This design was run with modified .lib files in place of the original ASAP7 PDK's. Gate delays, capacitances and power were changed (see the excerpt below), so these are not the results of the original ASAP7. The PDK's .lef, .gds and wire RC files are unchanged.

## config.mk

```make
export PLATFORM = asap7
export DESIGN_NAME = zbt_point_writer
export DESIGN_NICKNAME = d
export VERILOG_FILES = /design/src/rtl/zbt_pkg.sv /design/src/rtl/zbt_wdata_pipe.sv /design/src/rtl/zbt_point_writer.sv
export SDC_FILE = /design/constraint.sdc
export NUM_CORES = 1
export LEC_CHECK = 0
export BUFFER_PORTS_ARGS = -buffer_cell BUFx2_ASAP7_75t_R
export CORE_MARGIN = 1.2
export CORE_UTILIZATION = 55
export CORNER = TC
export CTS_CLUSTER_DIAMETER = 30
export DETAILED_ROUTE_END_ITERATION = 10
export PLACE_DENSITY = 0.78
export SYNTH_ARGS = -nofsm -noshare
export SYNTH_HDL_FRONTEND = slang
export SYNTH_HIERARCHICAL = 1
export SYNTH_MINIMUM_KEEP_SIZE = 0
export SYNTH_SLANG_ARGS = --single-unit
export TC_NLDM_LIB_FILES = /design/modified/asap7sc7p5t_AO_RVT_TT_nldm_211120.lib /design/modified/asap7sc7p5t_INVBUF_RVT_TT_nldm_220122.lib /design/modified/asap7sc7p5t_OA_RVT_TT_nldm_211120.lib /design/modified/asap7sc7p5t_SIMPLE_RVT_TT_nldm_211120.lib /design/modified/asap7sc7p5t_SEQ_RVT_TT_nldm_220123.lib
```

## constraint.sdc

```tcl
# times in ps, capacitances in fF
create_clock -name clk -period 611 [get_ports clk]
set_input_delay 122.2 -clock clk [delete_from_list [all_inputs] [get_ports clk]]
set_output_delay 122.2 -clock clk [all_outputs]
set_load 5 [all_outputs]
```

## src/rtl/zbt_pkg.sv

```systemverilog
// Shared ZBT write-path definitions: FSM states, write latency and point packing.
package zbt_pkg;

  typedef enum logic [2:0] {
    ST_IDLE,
    ST_CLEAR,
    ST_RUN,
    ST_DRAIN,
    ST_DONE
  } zbt_state_e;

  localparam int unsigned ZBT_WR_LAT = 2;
  localparam int unsigned ZBT_PACK_W = 64;

  // Packs {zeros, x, y} with y in the low y_w bits; fields are masked to their widths.
  function automatic logic [ZBT_PACK_W-1:0] zbt_pack_point(
    input int unsigned           x_w,
    input int unsigned           y_w,
    input int unsigned           data_w,
    input logic [ZBT_PACK_W-1:0] x,
    input logic [ZBT_PACK_W-1:0] y
  );
    logic [ZBT_PACK_W-1:0] xm;
    logic [ZBT_PACK_W-1:0] ym;
    logic [ZBT_PACK_W-1:0] dm;
    xm = (ZBT_PACK_W'(1) << x_w) - ZBT_PACK_W'(1);
    ym = (ZBT_PACK_W'(1) << y_w) - ZBT_PACK_W'(1);
    dm = (ZBT_PACK_W'(1) << data_w) - ZBT_PACK_W'(1);
    return (((x & xm) << y_w) | (y & ym)) & dm;
  endfunction

endpackage

```

## src/rtl/zbt_wdata_pipe.sv

```systemverilog
// LAT-deep register pipeline carrying ZBT write data and its bus drive enable.
module zbt_wdata_pipe
  import zbt_pkg::*;
#(
  parameter int unsigned DATA_W = 36,
  parameter int unsigned LAT    = ZBT_WR_LAT
) (
  input  logic              clk,
  input  logic              reset_n,
  input  logic [DATA_W-1:0] in_data,
  input  logic              in_oe,
  output logic [DATA_W-1:0] out_data,
  output logic              out_oe
);

  logic [DATA_W-1:0] data_q [LAT];
  logic [LAT-1:0]    oe_q;

  always_ff @(posedge clk or negedge reset_n) begin
    if (!reset_n) begin
      for (int unsigned i = 0; i < LAT; i++) data_q[i] <= '0;
      oe_q <= '0;
    end else begin
      data_q[0] <= in_data;
      oe_q[0]   <= in_oe;
      for (int unsigned i = 1; i < LAT; i++) begin
        data_q[i] <= data_q[i-1];
        oe_q[i]   <= oe_q[i-1];
      end
    end
  end

  assign out_data = data_q[LAT-1];
  assign out_oe   = oe_q[LAT-1];

endmodule

```

## src/rtl/zbt_point_writer.sv

```systemverilog
// Streams packed (x, y) points into a ZBT address window with pipelined writes.
// Define ZBT_POINT_CLEAR_EN to zero-fill the DEPTH window at the start of each frame.
module zbt_point_writer
  import zbt_pkg::*;
#(
  parameter int unsigned ADDR_W = 19,
  parameter int unsigned DATA_W = 36,
  parameter int unsigned X_W    = 10,
  parameter int unsigned Y_W    = 11,
  parameter int unsigned DEPTH  = 1024
) (
  input  logic              clk,
  input  logic              reset_n,
  input  logic [ADDR_W-1:0] base_addr,
  input  logic              start,
  input  logic              end_frame,
  input  logic              pt_valid,
  input  logic [X_W-1:0]    pt_x,
  input  logic [Y_W-1:0]    pt_y,
  output logic              pt_ready,
  output logic [ADDR_W-1:0] ram_addr,
  output logic              ram_we_n,
  output logic [DATA_W-1:0] ram_data,
  output logic              ram_data_oe,
  output logic [ADDR_W:0]   count,
  output logic              busy,
  output logic              done
);

  localparam logic [ADDR_W:0] DEPTH_C = (ADDR_W+1)'(DEPTH);

  zbt_state_e        state;
  logic [ADDR_W-1:0] base_q;
  logic [1:0]        drain_cnt;
  logic [DATA_W-1:0] wr_data;
  logic              wr_oe;
  logic [DATA_W-1:0] packed_word;
  logic [ADDR_W:0]   count_inc;
  logic              accept;
`ifdef ZBT_POINT_CLEAR_EN
  logic [ADDR_W:0]   clr_cnt;
`endif

  always_comb begin
    accept      = pt_valid && pt_ready;
    count_inc   = count + (ADDR_W+1)'(1);
    packed_word = DATA_W'(zbt_pack_point(X_W, Y_W, DATA_W,
                                         ZBT_PACK_W'(pt_x), ZBT_PACK_W'(pt_y)));
  end

  // Address/we_n and the first data stage are registered together; the pipe adds ZBT_WR_LAT.
  always_ff @(posedge clk or negedge reset_n) begin
    if (!reset_n) begin
      state     <= ST_IDLE;
      base_q    <= '0;
      drain_cnt <= '0;
      count     <= '0;
      ram_addr  <= '0;
      ram_we_n  <= 1'b1;
      wr_data   <= '0;
      wr_oe     <= 1'b0;
      pt_ready  <= 1'b0;
      busy      <= 1'b0;
      done      <= 1'b0;
`ifdef ZBT_POINT_CLEAR_EN
      clr_cnt   <= '0;
`endif
    end else begin
      ram_we_n <= 1'b1;
      wr_oe    <= 1'b0;
      wr_data  <= '0;
      case (state)
        ST_IDLE, ST_DONE: begin
          if (start) begin
            base_q <= base_addr;
            count  <= '0;
            busy   <= 1'b1;
            done   <= 1'b0;
`ifdef ZBT_POINT_CLEAR_EN
            clr_cnt  <= '0;
            pt_ready <= 1'b0;
            state    <= ST_CLEAR;
`else
            pt_ready <= 1'b1;
            state    <= ST_RUN;
`endif
          end
        end
`ifdef ZBT_POINT_CLEAR_EN
        ST_CLEAR: begin
          ram_addr <= base_q + clr_cnt[ADDR_W-1:0];
          ram_we_n <= 1'b0;
          wr_oe    <= 1'b1;
          clr_cnt  <= clr_cnt + (ADDR_W+1)'(1);
          if (clr_cnt == DEPTH_C - (ADDR_W+1)'(1)) begin
            pt_ready <= 1'b1;
            state    <= ST_RUN;
          end
        end
`endif
        ST_RUN: begin
          if (accept) begin
            ram_addr <= base_q + count[ADDR_W-1:0];
            ram_we_n <= 1'b0;
            wr_oe    <= 1'b1;
            wr_data  <= packed_word;
            count    <= count_inc;
          end
          if ((accept && count_inc == DEPTH_C) || end_frame) begin
            pt_ready  <= 1'b0;
            drain_cnt <= '0;
            state     <= ST_DRAIN;
          end
        end
        ST_DRAIN: begin
          drain_cnt <= drain_cnt + 2'd1;
          if (drain_cnt == 2'(ZBT_WR_LAT - 1)) begin
            busy  <= 1'b0;
            done  <= 1'b1;
            state <= ST_DONE;
          end
        end
        default: begin
          pt_ready <= 1'b0;
          busy     <= 1'b0;
          state    <= ST_IDLE;
        end
      endcase
    end
  end

  zbt_wdata_pipe #(
    .DATA_W (DATA_W),
    .LAT    (ZBT_WR_LAT)
  ) u_wdata_pipe (
    .clk      (clk),
    .reset_n  (reset_n),
    .in_data  (wr_data),
    .in_oe    (wr_oe),
    .out_data (ram_data),
    .out_oe   (ram_data_oe)
  );

endmodule

```

## asap7_excerpts/config.mk

```make
# Some lines of asap7/config.mk
# The design's config.mk overrides what is set with ?=.
export DONT_USE_CELLS          = *x1p*_ASAP7* *xp*_ASAP7*
export DONT_USE_CELLS          += SDF* ICG*
export IO_PLACER_H             ?= M4
export IO_PLACER_V             ?= M5
export PLACE_DENSITY ?= 0.60
export MIN_ROUTING_LAYER       ?= M2
export MIN_CLK_ROUTING_LAYER   ?= M4
export MAX_ROUTING_LAYER       ?= M7
```

## asap7_excerpts/tech.lef

```lef
# Some lines of asap7/lef/asap7_tech_1x_201209.lef
LAYER M1
  TYPE ROUTING ;
  DIRECTION VERTICAL ;
  PITCH 0.036 ;
  WIDTH 0.018 ;
END M1
LAYER M2
  TYPE ROUTING ;
  DIRECTION HORIZONTAL ;
  WIDTH 0.018 ;
  PITCH 0.045 0.036 ;
END M2
LAYER M3
  TYPE ROUTING ;
  DIRECTION VERTICAL ;
  PITCH 0.036 ;
  WIDTH 0.018 ;
END M3
LAYER M4
  TYPE ROUTING ;
  DIRECTION HORIZONTAL ;
  PITCH 0.048 ;
  WIDTH 0.024 ;
END M4
LAYER M5
  TYPE ROUTING ;
  DIRECTION VERTICAL ;
  PITCH 0.048 ;
  WIDTH 0.024 ;
END M5
LAYER M6
  TYPE ROUTING ;
  DIRECTION HORIZONTAL ;
  PITCH 0.064 ;
  WIDTH 0.032 ;
END M6
LAYER M7
  TYPE ROUTING ;
  DIRECTION VERTICAL ;
  PITCH 0.064 ;
  WIDTH 0.032 ;
  TYPE ROUTING ;
  DIRECTION VERTICAL ;
END M7
# Some lines of asap7/lef/asap7sc7p5t_28_R_1x_220121a.lef
SITE asap7sc7p5t
  CLASS CORE ;
  SIZE 0.054 BY 0.270 ;
END asap7sc7p5t
```

## asap7_excerpts/setRC.tcl

```tcl
# Some lines of asap7/setRC.tcl
# Resistance in kohm and capacitance in fF, per um of wire. Final timing uses extracted values instead.
set_layer_rc -layer M2 -resistance 4.62311E-02 -capacitance 1.84542E-01
set_layer_rc -layer M3 -resistance 3.63251E-02 -capacitance 1.53955E-01
set_layer_rc -layer M4 -resistance 2.03083E-02 -capacitance 1.89434E-01
set_layer_rc -layer M5 -resistance 1.93005E-02 -capacitance 1.71593E-01
set_layer_rc -layer M6 -resistance 1.18619E-02 -capacitance 1.76146E-01
set_layer_rc -layer M7 -resistance 1.25311E-02 -capacitance 1.47030E-01
set_wire_rc -signal -resistance 3.23151E-02 -capacitance 1.73323E-01
set_wire_rc -clock -resistance 5.13971E-02 -capacitance 1.44549E-01
```

## asap7_excerpts/modified/cells.lib

```liberty
/* modified .lib (not the original values) */
/* Excerpt of the modified library that the flow read. Cells: for some kinds of gate, the type with
   the most total area after synthesis (run 1). Some cells of the worst setup path after layout (run
   1) are included. Some of that path's arcs have their delay table, with only the index points near
   the path's slews and loads. Of an arc's conditions, only those that set its delay on the path are
   kept. Further tables are examples, with their first few index points only. All files have the
   units and conditions of the first. Everything else is left out. */
/* /design/modified/asap7sc7p5t_AO_RVT_TT_nldm_211120.lib (modified) */
library (asap7sc7p5t_AO_RVT_TT_nldm_211120) {
  delay_model : table_lookup;
  capacitive_load_unit (1,ff);
  leakage_power_unit : "1pW";
  time_unit : "1ps";
  voltage_unit : "1V";
  input_threshold_pct_fall : 50;
  input_threshold_pct_rise : 50;
  nom_voltage : 0.7;
  output_threshold_pct_fall : 50;
  output_threshold_pct_rise : 50;
  slew_lower_threshold_pct_fall : 10;
  slew_lower_threshold_pct_rise : 10;
  slew_upper_threshold_pct_fall : 90;
  slew_upper_threshold_pct_rise : 90;
  lu_table_template (delay_template_7x7_x1) {
    variable_1 : input_net_transition;
    variable_2 : total_output_net_capacitance;
  }
  cell (AO21x1_ASAP7_75t_R) {
    area : 0.08748;
    leakage_power () {
      value : 194.133;
    }
    pin (Y) {
      direction : output;
      function : "(A1 * A2) + (B)";
    }
    pin (A1) {
      direction : input;
      capacitance : 0.472621;
    }
    pin (A2) {
      direction : input;
      capacitance : 0.484517;
    }
    pin (B) {
      direction : input;
      capacitance : 0.485126;
    }
  }
  cell (AO21x2_ASAP7_75t_R) {
    area : 0.10206;
    pin (Y) {
      direction : output;
      function : "(A1 * A2) + (B)";
      timing () {
        related_pin : "A1";
        timing_sense : positive_unate;
        timing_type : combinational;
        cell_fall (delay_template_7x7_x1) {
          index_1 ("5, 10, 20, 40");
          index_2 ("1.44, 2.88, 5.76");
          values ( \
            "26.7156, 30.5593, 36.8707", \
            "28.2609, 32.0849, 38.4105", \
            "31.8808, 35.7006, 42.0302", \
            "38.6822, 42.526, 48.8577" \
          );
        }
      }
    }
    pin (A1) {
      direction : input;
      capacitance : 0.472888;
    }
    pin (A2) {
      direction : input;
      capacitance : 0.48603;
    }
    pin (B) {
      direction : input;
      capacitance : 0.486579;
    }
  }
}
/* /design/modified/asap7sc7p5t_INVBUF_RVT_TT_nldm_220122.lib (modified) */
library (asap7sc7p5t_INVBUF_RVT_TT_nldm_211120) {
  lu_table_template (delay_template_7x7_x1) {
    variable_1 : input_net_transition;
    variable_2 : total_output_net_capacitance;
  }
  power_lut_template (power_template_7x7_x1) {
    variable_1 : input_transition_time;
    variable_2 : total_output_net_capacitance;
  }
  cell (BUFx2_ASAP7_75t_R) {
    area : 0.0729;
    leakage_power () {
      value : 169.168;
    }
    pin (Y) {
      direction : output;
      function : "A";
      timing () {
        related_pin : "A";
        timing_sense : positive_unate;
        timing_type : combinational;
        cell_rise (delay_template_7x7_x1) {
          index_1 ("5, 10, 20");
          index_2 ("1.44, 2.88");
          values ( \
            "14.5682, 17.4205", \
            "16.0975, 18.8898", \
            "18.8765, 21.6878" \
          );
        }
      }
      internal_power () {
        related_pin : "A";
        rise_power (power_template_7x7_x1) {
          index_1 ("5, 10");
          index_2 ("1.44, 2.88, 5.76");
          values ( \
            "0.1008, 0.10562, 0.109973", \
            "0.0986858, 0.103106, 0.108035" \
          );
        }
      }
    }
    pin (A) {
      direction : input;
      capacitance : 0.491537;
    }
  }
  cell (INVx4_ASAP7_75t_R) {
    area : 0.08748;
    leakage_power () {
      value : 325.37;
    }
    pin (Y) {
      direction : output;
      function : "!A";
      timing () {
        related_pin : "A";
        timing_sense : negative_unate;
        timing_type : combinational;
        cell_rise (delay_template_7x7_x1) {
          index_1 ("5, 10");
          index_2 ("2.88, 5.76, 11.52");
          values ( \
            "8.84794, 12.8144, 20.6816", \
            "11.3015, 15.2585, 23.0156" \
          );
        }
      }
      internal_power () {
        related_pin : "A";
        rise_power (power_template_7x7_x1) {
          index_1 ("5, 10, 20");
          index_2 ("2.88, 5.76");
          values ( \
            "0.242303, 0.248618", \
            "0.232253, 0.238118", \
            "0.229299, 0.23521" \
          );
        }
      }
    }
    pin (A) {
      direction : input;
      capacitance : 1.86916;
    }
  }
}
/* /design/modified/asap7sc7p5t_OA_RVT_TT_nldm_211120.lib (modified) */
library (asap7sc7p5t_OA_RVT_TT_nldm_211120) {
  lu_table_template (delay_template_7x7_x1) {
    variable_1 : input_net_transition;
    variable_2 : total_output_net_capacitance;
  }
  cell (OA21x2_ASAP7_75t_R) {
    area : 0.10206;
    leakage_power () {
      value : 197.382;
    }
    pin (Y) {
      direction : output;
      function : "(A1 * B) + (A2 * B)";
    }
    pin (A1) {
      direction : input;
      capacitance : 0.443747;
    }
    pin (A2) {
      direction : input;
      capacitance : 0.467913;
    }
    pin (B) {
      direction : input;
      capacitance : 0.458123;
    }
  }
  cell (OAI21x1_ASAP7_75t_R) {
    area : 0.11664;
    pin (Y) {
      direction : output;
      function : "(!A1 * !A2) + (!B)";
      timing () {
        related_pin : "A2";
        timing_sense : negative_unate;
        timing_type : combinational;
        cell_rise (delay_template_7x7_x1) {
          index_1 ("5, 10, 20, 40");
          index_2 ("0.72, 1.44");
          values ( \
            "10.8488, 13.8267", \
            "12.2754, 15.2616", \
            "14.8662, 18.0691", \
            "18.6594, 22.4825" \
          );
        }
      }
    }
    pin (A1) {
      direction : input;
      capacitance : 0.88992;
    }
    pin (A2) {
      direction : input;
      capacitance : 0.761998;
    }
    pin (B) {
      direction : input;
      capacitance : 1.00055;
    }
  }
}
/* /design/modified/asap7sc7p5t_SIMPLE_RVT_TT_nldm_211120.lib (modified) */
library (asap7sc7p5t_SIMPLE_RVT_TT_nldm_211120) {
  lu_table_template (delay_template_7x7_x1) {
    variable_1 : input_net_transition;
    variable_2 : total_output_net_capacitance;
  }
  cell (AND2x2_ASAP7_75t_R) {
    area : 0.08748;
    leakage_power () {
      value : 227.675;
    }
    pin (Y) {
      direction : output;
      function : "(A * B)";
    }
    pin (A) {
      direction : input;
      capacitance : 0.376994;
    }
    pin (B) {
      direction : input;
      capacitance : 0.410531;
    }
  }
  cell (AND3x2_ASAP7_75t_R) {
    area : 0.10206;
    pin (Y) {
      direction : output;
      function : "(A * B * C)";
      timing () {
        related_pin : "B";
        timing_sense : positive_unate;
        timing_type : combinational;
        cell_fall (delay_template_7x7_x1) {
          index_1 ("10, 20");
          index_2 ("1.44, 2.88");
          values ( \
            "27.1397, 31.2123", \
            "32.2998, 36.4941" \
          );
        }
      }
    }
    pin (A) {
      direction : input;
      capacitance : 0.460557;
    }
    pin (B) {
      direction : input;
      capacitance : 0.429628;
    }
    pin (C) {
      direction : input;
      capacitance : 0.455609;
    }
  }
  cell (MAJx2_ASAP7_75t_R) {
    area : 0.13122;
    leakage_power () {
      value : 220.238;
    }
    pin (Y) {
      direction : output;
      function : "(A * B) + (A * C) + (B * C)";
      timing () {
        related_pin : "A";
        timing_sense : positive_unate;
        timing_type : combinational;
        cell_rise (delay_template_7x7_x1) {
          index_1 ("5, 10, 20");
          index_2 ("1.44, 2.88");
          values ( \
            "25.9497, 30.5544", \
            "27.7162, 32.3117", \
            "31.5896, 36.1672" \
          );
        }
      }
    }
    pin (A) {
      direction : input;
      capacitance : 0.412356;
    }
    pin (B) {
      direction : input;
      capacitance : 0.77812;
    }
    pin (C) {
      direction : input;
      capacitance : 0.661717;
    }
  }
  cell (NAND2x1_ASAP7_75t_R) {
    area : 0.08748;
    leakage_power () {
      value : 135.941;
    }
    pin (Y) {
      direction : output;
      function : "(!A) + (!B)";
      timing () {
        related_pin : "A";
        timing_sense : negative_unate;
        timing_type : combinational;
        cell_rise (delay_template_7x7_x1) {
          index_1 ("5, 10");
          index_2 ("0.72, 1.44, 2.88");
          values ( \
            "10.5846, 13.6081, 19.5053", \
            "12.3343, 15.4571, 21.3345" \
          );
        }
      }
    }
    pin (A) {
      direction : input;
      capacitance : 0.712932;
    }
    pin (B) {
      direction : input;
      capacitance : 0.713038;
    }
  }
  cell (NOR2x1_ASAP7_75t_R) {
    area : 0.08748;
    leakage_power () {
      value : 66.4709;
    }
    pin (Y) {
      direction : output;
      function : "(!A * !B)";
      timing () {
        related_pin : "A";
        timing_sense : negative_unate;
        timing_type : combinational;
        cell_rise (delay_template_7x7_x1) {
          index_1 ("5, 10, 20");
          index_2 ("0.72, 1.44, 2.88");
          values ( \
            "8.35653, 10.8827, 15.8593", \
            "9.71036, 12.2565, 17.2589", \
            "11.8598, 14.693, 19.7223" \
          );
        }
      }
    }
    pin (A) {
      direction : input;
      capacitance : 0.941278;
    }
    pin (B) {
      direction : input;
      capacitance : 0.956149;
    }
  }
  cell (OR2x2_ASAP7_75t_R) {
    area : 0.08748;
    leakage_power () {
      value : 202.751;
    }
    pin (Y) {
      direction : output;
      function : "(A) + (B)";
    }
    pin (A) {
      direction : input;
      capacitance : 0.380038;
    }
    pin (B) {
      direction : input;
      capacitance : 0.390573;
    }
  }
  cell (OR5x1_ASAP7_75t_R) {
    area : 0.11664;
    pin (Y) {
      direction : output;
      function : "(A) + (B) + (C) + (D) + (E)";
      timing () {
        related_pin : "D";
        timing_sense : positive_unate;
        timing_type : combinational;
        cell_fall (delay_template_7x7_x1) {
          index_1 ("20, 40, 80, 160");
          index_2 ("0.72, 1.44, 2.88");
          values ( \
            "48.3253, 52.8963, 60.248", \
            "51.9101, 56.4945, 63.8245", \
            "57.423, 62.1263, 69.6264", \
            "65.2908, 70.1856, 77.9353" \
          );
        }
      }
    }
    pin (A) {
      direction : input;
      capacitance : 0.387496;
    }
    pin (B) {
      direction : input;
      capacitance : 0.35225;
    }
    pin (C) {
      direction : input;
      capacitance : 0.351004;
    }
    pin (D) {
      direction : input;
      capacitance : 0.351477;
    }
    pin (E) {
      direction : input;
      capacitance : 0.379458;
    }
  }
  cell (TIEHIx1_ASAP7_75t_R) {
    area : 0.04374;
    leakage_power () {
      value : 0.754076;
    }
    pin (H) {
      direction : output;
      function : "1";
    }
  }
  cell (XNOR2x1_ASAP7_75t_R) {
    area : 0.17496;
    pin (Y) {
      direction : output;
      function : "(A * B) + (!A * !B)";
      timing () {
        related_pin : "B";
        timing_sense : positive_unate;
        timing_type : combinational;
        when : "A";
        cell_fall (delay_template_7x7_x1) {
          index_1 ("10, 20, 40");
          index_2 ("1.44, 2.88, 5.76");
          values ( \
            "18.3573, 22.1473, 29.3154", \
            "21.3525, 25.1323, 32.3082", \
            "26.3203, 30.1777, 37.352" \
          );
        }
      }
    }
    pin (A) {
      direction : input;
      capacitance : 1.41319;
    }
    pin (B) {
      direction : input;
      capacitance : 1.41021;
    }
  }
  cell (XOR2x2_ASAP7_75t_R) {
    area : 0.16038;
    leakage_power () {
      value : 311.084;
    }
    pin (Y) {
      direction : output;
      function : "(A * !B) + (!A * B)";
    }
    pin (A) {
      direction : input;
      capacitance : 0.856378;
    }
    pin (B) {
      direction : input;
      capacitance : 0.903989;
    }
  }
}
/* /design/modified/asap7sc7p5t_SEQ_RVT_TT_nldm_220123.lib (modified) */
library (asap7sc7p5t_SEQ_RVT_TT_nldm_220123) {
  lu_table_template (delay_template_7x7) {
    variable_1 : input_net_transition;
    variable_2 : total_output_net_capacitance;
  }
  power_lut_template (passive_power_template_7x1) {
    variable_1 : input_transition_time;
  }
  cell (DFFASRHQNx1_ASAP7_75t_R) {
    area : 0.37908;
    leakage_power () {
      value : 282.784;
    }
    pin (QN) {
      direction : output;
      function : "IQN";
      timing () {
        related_pin : "CLK";
        timing_sense : non_unate;
        timing_type : rising_edge;
        cell_fall (delay_template_7x7) {
          index_1 ("10, 20");
          index_2 ("5.76, 11.52");
          values ( \
            "109.558, 138.312", \
            "114.031, 142.787" \
          );
        }
      }
    }
    pin (CLK) {
      direction : input;
      capacitance : 0.347174;
      internal_power () {
        when : "(!D * !RESETN * !SETN * !QN)";
        rise_power (passive_power_template_7x1) {
          index_1 ("5, 10");
          values ( \
            "0.178899, 0.176952" \
          );
        }
      }
    }
    pin (D) {
      direction : input;
      capacitance : 0.421259;
    }
    pin (RESETN) {
      direction : input;
      capacitance : 0.554842;
    }
    pin (SETN) {
      direction : input;
      capacitance : 0.809588;
    }
    ff (IQN,IQNN) {
      clear : "!SETN";
      clocked_on : "CLK";
      next_state : "!D";
      preset : "!RESETN";
    }
  }
}
```

The following results are with the modified .lib, not the original.
Use of the excerpt's cells after synthesis (run 1) --
Instances and area:
- DFFASRHQNx1 | count 163, total area 61.790 µm²
- INVx4 | count 74, total area 6.474 µm²
- BUFx2 | count 68, total area 4.957 µm²
- AND2x2 | count 43, total area 3.762 µm²
- AO21x1 | count 41, total area 3.587 µm²
- OA21x2 | count 33, total area 3.368 µm²
- XOR2x2 | count 21, total area 3.368 µm²
- NAND2x1 | count 35, total area 3.062 µm²
- NOR2x1 | count 33, total area 2.887 µm²
- OAI21x1 | count 18, total area 2.100 µm²
- OR2x2 | count 21, total area 1.837 µm²
- MAJx2 | count 12, total area 1.575 µm²
- OR5x1 | count 3, total area 0.350 µm²
- XNOR2x1 | count 1, total area 0.175 µm²
- AND3x2 | count 1, total area 0.102 µm²
- AO21x2 | count 1, total area 0.102 µm²
- TIEHIx1 | count 2, total area 0.087 µm²
- types not in the excerpt (25) | count 172, total area 14.740 µm²
- total | count 742, total area 114.322 µm²

Worst setup path after layout (run 1), arc by arc --
Loads are pin plus wire capacitance. Wire resistance can move a delay away from a plain table lookup.
Launch: path type flip-flop to flip-flop, launch clock arrival 66.5 ps
Arcs:
- DFFASRHQNx1 | timing arc CLK->QN, edge in and out rise->fall, wire delay to the input 0.0 ps, slew at the input 12.9 ps, fanout 12, load 8.86 fF, arc delay 125.8 ps, arrival at the output 192.3 ps
- OR5x1 | timing arc B->Y, edge in and out fall->fall, wire delay to the input 1.4 ps, slew at the input 106.5 ps, fanout 3, load 2.47 fF, arc delay 70.1 ps, arrival at the output 263.8 ps
- OR4x1 | timing arc D->Y, edge in and out fall->fall, wire delay to the input 0.3 ps, slew at the input 31.3 ps, fanout 9, load 5.44 fF, arc delay 61.9 ps, arrival at the output 325.9 ps
- OR5x1 | timing arc D->Y, edge in and out fall->fall, wire delay to the input 1.3 ps, slew at the input 49.5 ps, fanout 1, load 1.44 fF, arc delay 57.8 ps, arrival at the output 385.0 ps
- XNOR2x1 | timing arc B->Y, edge in and out fall->fall, wire delay to the input 0.1 ps, slew at the input 23.2 ps, fanout 2, load 1.51 fF, arc delay 22.3 ps, arrival at the output 407.3 ps
- AO21x2 | timing arc A1->Y, edge in and out fall->fall, wire delay to the input 0.1 ps, slew at the input 17.2 ps, fanout 5, load 3.26 fF, arc delay 35.4 ps, arrival at the output 442.8 ps
- AND3x2 | timing arc B->Y, edge in and out fall->fall, wire delay to the input 0.4 ps, slew at the input 19.6 ps, fanout 2, load 1.84 fF, arc delay 33.2 ps, arrival at the output 476.4 ps
- OAI21x1 | timing arc A2->Y, edge in and out fall->rise, wire delay to the input 0.1 ps, slew at the input 15.1 ps, fanout 1, load 0.60 fF, arc delay 13.0 ps, arrival at the output 489.5 ps
At the end point: arrival 489.6 ps, data required time 650.4 ps, slack 160.8 ps

The following results are with the modified .lib, not the original.
==> summary.md, run 1 <==
| Metric | Value |
|---|---|
| Main synth FF type | `DFFASRHQNx1` |
| Setup ws final | `161 ps` |
| DRC errors left | `0` |
| Post-synth ARST share | `100%` |
| Nets | `1040` |
| Reg2reg path depth | `7` |
| Status | `completed` |
| Minimum clock period after layout | `450 ps` |
| CP Capture Type | `flip-flop` |
| First-pass GRT wire length | `2990 um` |
| Area contributors post-synth | `DFFASRHQNx1 (54%), INVx4 (5.7%), BUFx2 (4.3%)` |
| Synth Area per Inst | `0.154 um2` |
| Initial DRC count | `143` |
| Worst reg2reg startpoint | `count[8]` |
| Mapped Cells | `742` |
| Worst path slowest cell | `DFFASRHQNx1` |
| CP Max Fanout | `12` |
| CP Data Arrival Time | `490 ps` |
| Yosys reg bits | `163` |
| Detailed Routing Iterations Pass 1 | `4` |
| Setup Skew | `6.45 ps` |
| Core Region | `202 um2` |
| Cell family with most CP delay | `simple AND/OR/NAND/NOR gates` |
| Reg2reg end | `pt_ready` |
| Number of global-route vias before repair | `6202` |
| Type of origin of the critical path | `flip-flop` |
| Routed vias/inst | `6.08` |
| Fmax | `2220 MHz` |
| # Post-CTS Setup Buffers | `0` |
| # fillers | `1017` |
| GRT overflow | `0` |
| Gr busiest metal | `M2` |
| Slowest stage delay, CP | `126 ps` |
| HPWL Detailed | `1340 um` |
| Cell row count | `52` |
| Synthesis-to-finish area growth | `19.4%` |
| RSZ-0062 raised after global routing | `no` |
| Syn. warnings | `33` |
| Share of post-route cells with drive strength above 1 | `38.7%` |
| Largest net degree at the start of global routing | `86` |
| Largest area contributor in the netlist | `DFFASRHQNx1` |
| Endpoints failing setup | `0` |
| Post-Route WL | `1830 um` |
| Clock Latency Late Sink | `70 ps` |
| Hold Vio Cnt, Final | `0` |
| Worst min path class | `in2async` |
| Req. time, crit path | `650 ps` |
| CTS clk-pin slew, worst paths | `13 ps` |
| Slew headroom | `24.3%` |
| PD cells | `6300 nW/um2` |
| Synth top area share | `54.0%` |
| Design Power | `0.000860 W` |
| Fin crit share | `73.7%` |
| GR Util M3 | `17.2%` |
| Num Clock Sinks | `163` |
| CP bufs+invs | `0` |
| I/O pin cnt | `125` |
| Cell variety after synth | `42` |
| Post-Synthesis Cell Area | `114 um2` |
| Post-Place Worst Slack | `160 ps` |
| Crit path cell chain | `OR5x1 -> OR4x1 -> OR5x1 -> XNOR2x1 -> AO21x2 -> AND3x2 -> OAI21x1` |
| Max-slew violation count | `0` |
| I/O Buffers | `124` |
| CP Class | `reg2reg` |
| Setup TNS | `0 ps` |
| Leak Pwr | `122 nW` |
| Clk root buf | `BUFx4` |
| Initial Utilization | `56.7%` |
| Die X-Extent | `16.8 um` |
| DR WL/cell | `1.65 um` |
| Most frequent cells in the layout | `DFFASRHQNx1 (163), TIEHIx1 (163), BUFx2 (123)` |
| Seq/Total Area, Yosys | `54.0%` |
| H-tree depth | `4` |
| FF-to-FF setup slack | `161 ps` |
| CTS tree | `done` |
| CP dominant cell by count | `OR5x1` |
| Antenna Nets Post-Route | `0` |
| Routing usage on M2 | `17.3%` |
| Clk buf depth | `2` |
| Peak supply drop | `0.00250 V` |
| M4 usage | `2.97%` |
| Final Wtd Congestion | `0.560` |
| CTS-repair resized insts | `0` |
| Tot GR Track Use | `8.23%` |
| Utilization after layout | `67.7%` |
| Via count | `6745` |
| Die Span Y | `16.8 um` |
| Hold Buf Count CTS | `0` |
| Ant. Diodes | `0` |
| TritonCTS Buffers | `17` |
| Max capacitance violation total | `0` |
| Die area | `283 um2` |
| Worst Max-Slew Pin Slew | `242 ps` |
[registers in the layout, indices dropped and copies added, names as in the netlist]
signal and cells:
ram_addr 19, ram_we_n 1, pt_ready 1, state 3, drain_cnt 2, count 20
busy 1, wr_data 21, wr_oe 1, u_wdata_pipe/oe_q 2, u_wdata_pipe/data_q 36, base_q 19
done 1, u_wdata_pipe/out_data 36
[worst max-delay path by stage]
| stage | slack [ps] | endpoint | depth (start not counted) | start |
|---|---|---|---|---|
| finish | 161 | pt_ready | 7 | count[8] |
| detailed placement | 160 | pt_ready | 7 | count[8] |
| global route | 153 | pt_ready | 7 | count[8] |
| CTS | 164 | pt_ready | 7 | count[8] |
| floorplan | 206 | pt_ready | 8 | count[10] |
| global placement | 163 | pt_ready | 7 | count[8] |
[Yosys cell counts, types with 2 or more instances]
| cell type | count |
|---|---|
| OA211x2 | 5 |
| AOI221x1 | 2 |
| AOI21x1 | 6 |
| AND5x1 | 3 |
| AOI22x1 | 2 |
| AND2x2 | 43 |
| TIEHIx1 | 2 |
| AO221x1 | 2 |
| AO21x1 | 41 |
| XOR2x2 | 21 |
| AOI211x1 | 2 |
| INVx4 | 74 |
| NOR2x1 | 33 |
| OR5x1 | 3 |
| BUFx3 | 2 |
| INVx1 | 81 |
| NAND2x1 | 35 |
| BUFx2 | 68 |
| AND3x1 | 10 |
| OR2x2 | 21 |
| OAI22x1 | 3 |
| AO32x1 | 4 |
| DFFASRHQNx1 | 163 |
| AND4x1 | 4 |
| OAI21x1 | 18 |
| OA21x2 | 33 |
| OR4x1 | 6 |
| MAJx2 | 12 |
| OR3x1 | 16 |
| AO22x1 | 2 |
| XNOR2x2 | 14 |
[final cells by class]
type	instances	area [um2]	share of cell area, %
flip-flops and latches	163	61.8	45.3
well taps	104	3.03	2.22
clock buffers	19	4.01	2.94
repair buffers	129	9.55	7.00
tie cells	178	7.79	5.70
multi-input cells	350	37.1	27.2
clock inverters	12	3.18	2.33
inverters	155	10.0	7.35
[power by group]
part | total (W) | switching [W] | internal [W]
clock network | 0.000209 | 0.000119 | 0.0000898
logic | 0.000366 | 0.000196 | 0.000170
registers | 0.000285 | 0.0000674 | 0.000218
total | 0.000860 | 0.000382 | 0.000478
[cell families (layout without fill, tap and decap cells)]
logic type	after synthesis	after routing	share of synthesized area, %
and+or+nand+nor	177	177	14.0
adders and majority gates	13	13	1.56
other	3	178	0.115
AOI/OAI and AO/OA	124	124	11.9
DFF	163	163	54.0
buffers and inverters	226	315	13.4
xor gates and xnor gates	36	36	5.06
[per-layer routing]
metal,wire (um),share of wire [%],up-vias
M7,0,0,-
M3,955,52,354
M5,81,4.4,0
M6,0,0,0
M1,-,-,2569
M4,150,8.2,87
M2,643,35,3735
[through the flow]
stage,instance area [um2],hold slack [ps],std cells
2_1_floorplan,122,62.3,917
3_3_place_gp,129,62.3,1079
3_5_place_dp,129,62.7,1079
4_1_cts,136,58.6,1110
5_1_grt,136,59.4,1110
6_report,136,50.6,1110
(Power assumes the default switching activity.)
==> inputs of run 2 (changes only) <==
clock period = 415 ps   (was 611 ps; I/O delays follow)
The following results are with the modified .lib, not the original.
==> run 2 against run 1 <==
Compared with the run above: register-to-register slack worse by 140 ps; flip-flop and latch count unchanged; hold slack got worse by 42 ps; die area is the same; wire length increased by 1.3%; via count hardly changed; largest cell class unchanged; sequential power up 42%.
==> summary.md, run 2 (same netlist as run 1, synthesis figures left out) <==
| Metric | Value |
|---|---|
| Number of global-route vias before repair | `6454 (was 6202)` |
| Largest net degree at the start of global routing | `66 (was 86)` |
| GRT overflow | `0 (unchanged)` |
| Clk root buf | `BUFx4 (unchanged)` |
| Most frequent cells in the layout | `DFFASRHQNx1 (163), TIEHIx1 (163), BUFx2 (123) (unchanged)` |
| Req. time, crit path | `456 ps (was 650 ps)` |
| Setup crit end | `pt_ready (unchanged)` |
| I/O Buffers | `124 (unchanged)` |
| Minimum clock period after layout | `392 ps (was 450 ps)` |
| Tot GR Track Use | `8.34% (was 8.23%)` |
| Core Region | `202 um2 (unchanged)` |
| Worst min path class | `in2async (unchanged)` |
| Critical Path Start | `count[0] (was count[8])` |
| # fillers | `1079 (was 1017)` |
| Status | `completed (unchanged)` |
| H-tree depth | `4 (unchanged)` |
| Max capacitance violation total | `0 (unchanged)` |
| Endpoints failing setup | `0 (unchanged)` |
| Worst Max-Slew Pin Slew | `144 ps (was 242 ps)` |
| Die area | `283 um2 (unchanged)` |
| Nets | `1058 (was 1040)` |
| Routed vias/inst | `5.98 (was 6.08)` |
| TritonCTS Buffers | `17 (unchanged)` |
| Leak Pwr | `126 nW (was 122 nW)` |
| WHS | `8.84 ps (was 50.6 ps)` |
| Final Wtd Congestion | `0.560 (about the same)` |
| Num Clock Sinks | `163 (unchanged)` |
| Post-Route WL | `1850 um (was 1830 um)` |
| Ant. Diodes | `0 (unchanged)` |
| CTS-repair resized insts | `0 (unchanged)` |
| Reg2reg end | `pt_ready (unchanged)` |
| Via count | `6749 (was 6745)` |
| Initial Utilization | `56.7% (unchanged)` |
| Worst reg2reg startpoint | `count[0] (was count[8])` |
| CTS clk-pin slew, worst paths | `13 ps (about the same)` |
| Fin crit share | `94.4% (was 73.7%)` |
| Max-slew violation count | `0 (unchanged)` |
| Slew headroom | `55.0% (was 24.3%)` |
| CP Max Fanout | `9 (was 12)` |
| # Post-CTS Setup Buffers | `0 (unchanged)` |
| Setup Skew | `5.54 ps (was 6.45 ps)` |
| FF-to-FF setup slack | `23 ps (was 161 ps)` |
| Setup TNS | `0 ps (unchanged)` |
| Fmax | `2550 MHz (was 2220 MHz)` |
| Initial DRC count | `148 (was 143)` |
| Share of post-route cells with drive strength above 1 | `39.8% (was 38.7%)` |
| Synthesis-to-finish area growth | `20.2% (was 19.4%)` |
| Hold Buf Count CTS | `0 (unchanged)` |
| Clock Latency Late Sink | `68 ps (was 70 ps)` |
| Reg2reg path depth | `7 (unchanged)` |
| Cell row count | `52 (unchanged)` |
| CP Capture Type | `flip-flop (unchanged)` |
| CP Data Arrival Time | `433 ps (was 490 ps)` |
| Die Span Y | `16.8 um (unchanged)` |
| CTS tree | `done (unchanged)` |
| First-pass GRT wire length | `3040 um (was 2990 um)` |
| Peak supply drop | `0.00263 V (was 0.00250 V)` |
| Design Power | `0.00126 W (was 0.000860 W)` |
| HPWL Detailed | `1400 um (was 1340 um)` |
| CP Class | `reg2reg (unchanged)` |
| Type of origin of the critical path | `flip-flop (unchanged)` |
| I/O pin cnt | `125 (unchanged)` |
| RSZ-0062 raised after global routing | `no (unchanged)` |
| DR WL/cell | `1.64 um (was 1.65 um)` |
| Detailed Routing Iterations Pass 1 | `4 (unchanged)` |
| Die X-Extent | `16.8 um (unchanged)` |
| Hold Vio Cnt, Final | `0 (unchanged)` |
| DRC errors left | `0 (unchanged)` |
| Antenna Nets Post-Route | `0 (unchanged)` |
| PD cells | `9140 nW/um2 (was 6300 nW/um2)` |
| Clk buf depth | `2 (unchanged)` |
## run 2: worst min-delay path by stage
stage	startpoint	depth (start not counted)	to	slack, ps
finish	reset_n	1	ram_addr[11]	9
global route	reset_n	1	ram_addr[11]	13
CTS	reset_n	1	ram_addr[16]	16
detailed placement	wr_data[7]	1	u_wdata_pipe/data_q[43]	63
global placement	wr_data[4]	1	u_wdata_pipe/data_q[40]	62
floorplan	reset_n	0	ram_we_n	48
## run 2: where the power goes
part	internal (W)	switching [W]	total, W
logic	0.000254	0.000307	0.000561
clock network	0.000125	0.000166	0.000290
registers	0.000321	0.0000843	0.000405
## run 2: cell type report
cell class / instances / area [um2] / area share [%]
Clock inverter: 13 / 2.62 / 1.91
Timing Repair Buffer: 147 / 11.2 / 8.14
Multi-Input combinational cell: 350 / 37.1 / 27.0
Clock buffer: 19 / 3.86 / 2.81
Tap cell: 104 / 3.03 / 2.21
Sequential cell: 163 / 61.8 / 45.0
Tie cell: 178 / 7.79 / 5.67
Inverter: 155 / 10.0 / 7.30
## run 2: worst max-delay path, stage by stage, from the launching register on
cell and delay (ps):
DFFASRHQNx1 98, OR3x1 44, OR4x1 59, OR5x1 59, XNOR2x1 22, AO21x2 35, AND3x2 33, OAI21x1 13
## run 2: layer usage
layer	wire, um	GRT usage [%]	share of wire [%]
M6	0	0	0
M7	0	0	0
M3	967	17.7	52
M5	75	2.53	4.0
M2	630	17.3	34
M4	180	3.22	9.7
## run 2: per-stage QoR
step / instances / utilization, % / cell area, um2 / setup slack, ps
final: 1129 / 68.1 / 137 / 23.2
after global placement: 1097 / 64.9 / 131 / 25.4
after detailed placement: 1097 / 64.9 / 131 / 22.5
after floorplan: 917 / - / 122 / 9.92
after global routing: 1129 / 68.1 / 137 / 4.86
after CTS: 1129 / 68.1 / 137 / 23.7
